File: src/rtl/writeback_if.sv
// rtl/writeback_if.sv - memory-stage bundle, decode read ports and trap/counter outputs of writeback
interface writeback_if #(
    parameter int XLEN = 32,
    parameter int EX_W = 4
);
    logic [XLEN-1:0] pc_in;
    logic            nop_instr_in;
    logic [XLEN-1:0] result_in;
    logic [4:0]      rd_addr_in;
    logic            pipeline_in_valid;
    logic [EX_W-1:0] exception_in;
    logic            exception_in_valid;
    logic            stall_in;

    logic [4:0]      rs1_addr;
    logic [4:0]      rs2_addr;
    logic [XLEN-1:0] rs1_data;
    logic [XLEN-1:0] rs2_data;

    logic            flush_out;
    logic [XLEN-1:0] trap_pc_out;
    logic [XLEN-1:0] epc_out;
    logic [EX_W-1:0] cause_out;
    logic [63:0]     cycle_out;
    logic [63:0]     instret_out;

    modport master (
        output pc_in, nop_instr_in, result_in, rd_addr_in, pipeline_in_valid,
        output exception_in, exception_in_valid, stall_in,
        output rs1_addr, rs2_addr,
        input  rs1_data, rs2_data,
        input  flush_out, trap_pc_out, epc_out, cause_out, cycle_out, instret_out
    );

    modport slave (
        input  pc_in, nop_instr_in, result_in, rd_addr_in, pipeline_in_valid,
        input  exception_in, exception_in_valid, stall_in,
        input  rs1_addr, rs2_addr,
        output rs1_data, rs2_data,
        output flush_out, trap_pc_out, epc_out, cause_out, cycle_out, instret_out
    );
endinterface

File: src/rtl/writeback.sv
// rtl/writeback.sv - final pipeline stage: register file commit, bypassed reads, trap flush, counters
module writeback #(
    parameter int               XLEN     = 32,
    parameter int               EX_W     = 4,
    parameter logic [XLEN-1:0]  TRAP_VEC = 32'h0000_0100
) (
    input  logic        clk,
    input  logic        reset,
    writeback_if.slave  wb
);

    typedef enum logic {
        IDLE  = 1'b0,
        FLUSH = 1'b1
    } state_t;

    state_t state;
    state_t next_state;

    logic [XLEN-1:0] rf [0:31];
    logic [XLEN-1:0] epc_q;
    logic [EX_W-1:0] cause_q;
    logic [63:0]     cycle_q;
    logic [63:0]     instret_q;

    logic accept;
    logic retire;
    logic we;
    logic take_exc;

    // Everything presented while stalled or flushing is dropped without side effects.
    assign accept   = wb.pipeline_in_valid && !wb.stall_in && (state == IDLE);
    assign retire   = accept && !wb.exception_in_valid && !wb.nop_instr_in;
    assign we       = retire && (wb.rd_addr_in != 5'd0);
    assign take_exc = accept && wb.exception_in_valid;

    always_ff @(posedge clk or posedge reset) begin
        if (reset) begin
            state <= IDLE;
        end else begin
            state <= next_state;
        end
    end

    always_comb begin
        next_state     = state;
        wb.flush_out   = 1'b0;
        wb.trap_pc_out = '0;
        unique case (state)
            IDLE: begin
                if (take_exc) begin
                    next_state = FLUSH;
                end
            end
            FLUSH: begin
                wb.flush_out   = 1'b1;
                wb.trap_pc_out = TRAP_VEC;
                next_state     = IDLE;
            end
            default: begin
                next_state = IDLE;
            end
        endcase
    end

    // Entry 0 is cleared on reset and never written, so it stays zero.
    always_ff @(posedge clk or posedge reset) begin
        if (reset) begin
            for (int i = 0; i < 32; i++) begin
                rf[i] <= '0;
            end
        end else if (we) begin
            rf[wb.rd_addr_in] <= wb.result_in;
        end
    end

    always_ff @(posedge clk or posedge reset) begin
        if (reset) begin
            epc_q   <= '0;
            cause_q <= '0;
        end else if (take_exc) begin
            epc_q   <= wb.pc_in;
            cause_q <= wb.exception_in;
        end
    end

    always_ff @(posedge clk or posedge reset) begin
        if (reset) begin
            cycle_q   <= '0;
            instret_q <= '0;
        end else begin
            cycle_q <= cycle_q + 64'd1;
            if (retire) begin
                instret_q <= instret_q + 64'd1;
            end
        end
    end

    // A value being committed this cycle is forwarded ahead of the array.
    always_comb begin
        wb.rs1_data = '0;
        if (wb.rs1_addr != 5'd0) begin
            if (we && (wb.rd_addr_in == wb.rs1_addr)) begin
                wb.rs1_data = wb.result_in;
            end else begin
                wb.rs1_data = rf[wb.rs1_addr];
            end
        end
    end

    always_comb begin
        wb.rs2_data = '0;
        if (wb.rs2_addr != 5'd0) begin
            if (we && (wb.rd_addr_in == wb.rs2_addr)) begin
                wb.rs2_data = wb.result_in;
            end else begin
                wb.rs2_data = rf[wb.rs2_addr];
            end
        end
    end

    assign wb.epc_out     = epc_q;
    assign wb.cause_out   = cause_q;
    assign wb.cycle_out   = cycle_q;
    assign wb.instret_out = instret_q;

endmodule
File: src/flat_wrapper.sv
// flat-port wrapper written by rule: the top's interface ports become plain ports
module writeback_flat 
#(
    parameter int               XLEN     = 32,
    parameter int               EX_W     = 4,
    parameter logic [XLEN-1:0]  TRAP_VEC = 32'h0000_0100
)
  (clk, reset, wb_pc_in, wb_nop_instr_in, wb_result_in, wb_rd_addr_in, wb_pipeline_in_valid, wb_exception_in, wb_exception_in_valid, wb_stall_in, wb_rs1_addr, wb_rs2_addr, wb_rs1_data, wb_rs2_data, wb_flush_out, wb_trap_pc_out, wb_epc_out, wb_cause_out, wb_cycle_out, wb_instret_out);
  writeback_if #(.XLEN(XLEN), .EX_W(EX_W)) wb_i ();
  input  logic clk;
  input  logic reset;
  input wire logic [$bits(wb_i.pc_in)-1:0] wb_pc_in;
  input wire logic [$bits(wb_i.nop_instr_in)-1:0] wb_nop_instr_in;
  input wire logic [$bits(wb_i.result_in)-1:0] wb_result_in;
  input wire logic [$bits(wb_i.rd_addr_in)-1:0] wb_rd_addr_in;
  input wire logic [$bits(wb_i.pipeline_in_valid)-1:0] wb_pipeline_in_valid;
  input wire logic [$bits(wb_i.exception_in)-1:0] wb_exception_in;
  input wire logic [$bits(wb_i.exception_in_valid)-1:0] wb_exception_in_valid;
  input wire logic [$bits(wb_i.stall_in)-1:0] wb_stall_in;
  input wire logic [$bits(wb_i.rs1_addr)-1:0] wb_rs1_addr;
  input wire logic [$bits(wb_i.rs2_addr)-1:0] wb_rs2_addr;
  output wire logic [$bits(wb_i.rs1_data)-1:0] wb_rs1_data;
  output wire logic [$bits(wb_i.rs2_data)-1:0] wb_rs2_data;
  output wire logic [$bits(wb_i.flush_out)-1:0] wb_flush_out;
  output wire logic [$bits(wb_i.trap_pc_out)-1:0] wb_trap_pc_out;
  output wire logic [$bits(wb_i.epc_out)-1:0] wb_epc_out;
  output wire logic [$bits(wb_i.cause_out)-1:0] wb_cause_out;
  output wire logic [$bits(wb_i.cycle_out)-1:0] wb_cycle_out;
  output wire logic [$bits(wb_i.instret_out)-1:0] wb_instret_out;
  assign wb_i.pc_in = wb_pc_in;
  assign wb_i.nop_instr_in = wb_nop_instr_in;
  assign wb_i.result_in = wb_result_in;
  assign wb_i.rd_addr_in = wb_rd_addr_in;
  assign wb_i.pipeline_in_valid = wb_pipeline_in_valid;
  assign wb_i.exception_in = wb_exception_in;
  assign wb_i.exception_in_valid = wb_exception_in_valid;
  assign wb_i.stall_in = wb_stall_in;
  assign wb_i.rs1_addr = wb_rs1_addr;
  assign wb_i.rs2_addr = wb_rs2_addr;
  assign wb_rs1_data = wb_i.rs1_data;
  assign wb_rs2_data = wb_i.rs2_data;
  assign wb_flush_out = wb_i.flush_out;
  assign wb_trap_pc_out = wb_i.trap_pc_out;
  assign wb_epc_out = wb_i.epc_out;
  assign wb_cause_out = wb_i.cause_out;
  assign wb_cycle_out = wb_i.cycle_out;
  assign wb_instret_out = wb_i.instret_out;
  writeback #(.XLEN(XLEN), .EX_W(EX_W), .TRAP_VEC(TRAP_VEC)) u_core (.clk(clk), .reset(reset), .wb(wb_i));
endmodule
File: config.mk
export PLATFORM = ihp-sg13g2
export DESIGN_NAME = writeback_flat
export DESIGN_NICKNAME = d
export VERILOG_FILES = /design/src/rtl/writeback_if.sv /design/src/rtl/writeback.sv /design/src/flat_wrapper.sv
export SDC_FILE = /design/constraint.sdc
export NUM_CORES = 2
export LEC_CHECK = 0
export BUFFER_PORTS_ARGS = -buffer_cell sg13g2_buf_4
export CORE_MARGIN = 24
export CORE_UTILIZATION = 55
export CTS_CLUSTER_DIAMETER = 150
export DETAILED_ROUTE_END_ITERATION = 8
export GPL_ROUTABILITY_DRIVEN = 0
export HOLD_SLACK_MARGIN = 0.05
export MAX_ROUTING_LAYER = Metal4
export PLACE_DENSITY_LB_ADDON = 0.05
export SLEW_MARGIN = 20
export SYNTH_ARGS = -nofsm -noshare
export SYNTH_HDL_FRONTEND = slang
export SYNTH_SLANG_ARGS = --single-unit
export TNS_END_PERCENT = 10
File: constraint.sdc
create_clock -name clk -period 20.7 [get_ports clk]
set_input_delay 1.035 -clock clk [delete_from_list [all_inputs] [get_ports clk]]
set_output_delay 1.035 -clock clk [all_outputs]
set_load 0.005 [all_outputs]
==> impl_metrics.yaml <==
floorplan:
  core_region_area_um2: 201000
  die-area_um2: 250000
  rows: 118
  pin_count: 350
  dieWidth_um: 500
  taps: 0
  initial_core_util: 0.557
  die_h_um: 500
outcome:
  violations: "max-fanout violations"
  status: "finished with violations"
grt:
  grt_max_degree: 17
  grt_pass1_vias: 43900
  gr-usage-all-layers: 0.195
  grt_pass1_wl_um: 395000
  globalRouteOverflowTotal: 0
  grt_antenna_before_repair: 1
synth:
  yosysMostFrequentCell: "mux2_1"
  synth_top_cell_area_share: 0.505
  synthFlopType: "dfrbpq_1"
  synth_area_um2: 112000
  synth_warnings: 1
  synth.ff_latch_count: 1157
  synth_cells: 4677
  synthDistinctLibCells: 34
  syn_avg_cell_area_um2: 24.0
  yosysSeqAreaShare: 0.505
  synth_top_cell_by_area: "dfrbpq_1"
  ys_top_cells_by_count: "1164 x mux2_1, 1157 x dfrbpq_1, 407 x mux4_1"
  yosys-top-cells-area: "dfrbpq_1 51%, mux2_1 19%, mux4_1 14%"
cells_and_area:
  diodes: 0
  fin_nets: 5468
  drive_gt1_frac: 0.0999
  fin_util: 0.629
  area_delta_synth_final_pct: 12.9
  fin_cells: 5393
sta:
  relSlewSlack: 0.528
  drv_fanout: 1
  fin_skew_ps: 12.3
  hold_violations: 0
  fin_crit_ps: 5770
  worst_pin_slew_ps: 1180
  setup_violations: 0
  finalMaxSlewViolations: 0
  rsz0062_at_grt: "false"
  fmax_mhz: 173
  tns_ps: 0
  min_period_over_period: 0.279
setup_path:
  path_cells: "buf_4, nand2b_1, nor3_1, nand2_1, nor4_1, buf_1, buf_1, buf_1, buf_1, buf_1, nor4_1, a21o_1, buf_4"
  cp_max_fo: 8
  crit_arrival_ps: 4730
  rrSetupSlack_ps: 16880
  cp.required_ps: 19670
  worst_r2r_path_depth: 10
  worstSetupEndpointType: "output pin"
  crit_top_cell: "buf_1"
  path_class: "input port to output pin"
  crit_buf_inv: 7
  r2r_end: "u_core.rf[967]$_DFFE_PP0P_"
  path_delay_family: "simple AND/OR/NAND/NOR gates"
  cp-start-kind: "input port"
  critPathMaxStageDelay_ps: 980
  worstReg2RegStart: "u_core.state$_DFF_PP0_"
  crit_slowest_cell: "nor4_1"
job:
  maxCapViolCount: 0
place:
  dp_cells: 5183
  dp_hpwl_um: 213000
  io_buffers: 318
power_and_ir_drop:
  p_per_area_nw_per_um2: 46.2
  ir_worst_vdd_uv: 2210
  p_leak_nw: 5660
detailed_routing:
  wl_metal4_um: 9460
  metal3WireLength_um: 140000
  wl_metal2_um: 131000
  ant_nets: 0
  wl_um: 281000
  dr_total_vias: 41700
  wire_per_inst_um: 52.0
  drtIter0Drc: 2878
  drt_first_pass_iters: 7
  drc: 0
  via_per_inst: 7.74
clocking:
  path_clk_slew_ps: 20
  cts_resized: 0
  cts.path.max_buffers: 4
  cts-root-buf: "buf_16"
  postCtsSetupRepairBufs: 0
  cts_inserted_buffers: 194
  clkSinkCount: 1157
  cts_hold_buf: 0
  tritoncts: "done"
  clock_latency_ps: 430
  cts-htree-levels: 5
hold_path:
  hold_depth: 1
  hold_class: "flop to flop"
  holdCritStartpoint: "u_core.wb.cycle_out[63]$_DFF_PP0_"
  hold_end: "u_core.wb.cycle_out[63]$_DFF_PP0_"
per-stage QoR:
step / area, um2 / hold WS, ps / setup slack, ps / total power, mW
after CTS: 127000 / 282 / 14910 / 5.84
after floorplan: 112000 / 264 / 95.5 / 3.70
after detailed placement: 117000 / 275 / 14930 / 3.67
after global routing: 127000 / 292 / 14670 / 5.96
after global placement: 117000 / 273 / 15050 / 3.66
final: 127000 / 282 / 14930 / 5.85
cell families after synthesis:
logic type / count (synthesis) / share of synthesized area
and+or+nand+nor: 719 / 0.0580
xor gates and xnor gates: 137 / 0.0177
other: 1 / 0.0000647
DFF: 1157 / 0.505
muxes: 1571 / 0.327
AOI/OAI and AO/OA: 435 / 0.0414
buffers and inverters: 657 / 0.0509
worst max-delay path by stage:
stage               slack, ps                       end            startpoint  cells after the start
floorplan                 100  u_core.rf[0]$_DFFE_PP0P_                 reset                      1
global placement        15050           wb_rs2_data[24]  wb_pipeline_in_valid                     13
detailed placement      14930           wb_rs2_data[28]  wb_pipeline_in_valid                     13
CTS                     14910           wb_rs2_data[24]  wb_pipeline_in_valid                     13
global route            14670           wb_rs2_data[24]  wb_pipeline_in_valid                     13
finish                  14930           wb_rs2_data[24]  wb_pipeline_in_valid                     13
registers in the layout (all words and copies together) (netlist names):
register,cells
u_core.wb.epc_out,32
u_core.wb.instret_out,64
u_core.rf,992
u_core.wb.cycle_out,64
u_core.state,1
u_core.wb.cause_out,4
worst register-to-register path: cells and delay by family, from the launching register on:
kind          cells  stage delay (ps)
mux               1              210
flops             1              180
buf+inv           4             1430
simple gates      5             1860
area by class of cell:
type / instances / area [um2]
Inverter: 61 / 332
Tie cell: 31 / 225
Clock buffer: 210 / 9500
Fill cell: 9034 / 74700
Sequential cell: 1157 / 56700
Multi-Input combinational cell: 2862 / 49800
Timing Repair Buffer: 1072 / 10100
placed cells by master (no fill, tap or decap), drive strengths merged:
master,Yosys,final
buf,596,1282
mux2,1164,1164
dfrbpq,1157,1157
mux4,407,407
o21ai,215,215
nand2,131,131
nor2,107,107
xnor2,96,96
nand2b,91,91
a221oi,77,77
or2,71,71
nor3,70,70
nor4,64,64
inv,61,61
a21o,52,52
a22oi,49,49
nand3,46,46
a21oi,42,42
xor2,41,41
nor2b,36,36
and2,35,35
nand4,31,31
tielo,1,31
and4,13,13
or3,9,9
nand3b,7,7
and3,6,6
or4,2,2
report_power, final:
group | internal [mW] | switching [mW]
combinational | 0.232 | 0.203
sequential | 3.16 | 0.0510
clock | 1.47 | 0.723
total | 4.87 | 0.977
routing by layer:
layer | track usage | part of all wire
Metal4 | 0.00321 | 0.034
Metal5 | - | 0
Metal2 | 0.313 | 0.47
Metal3 | 0.254 | 0.50
(Power assumes the default switching activity.)
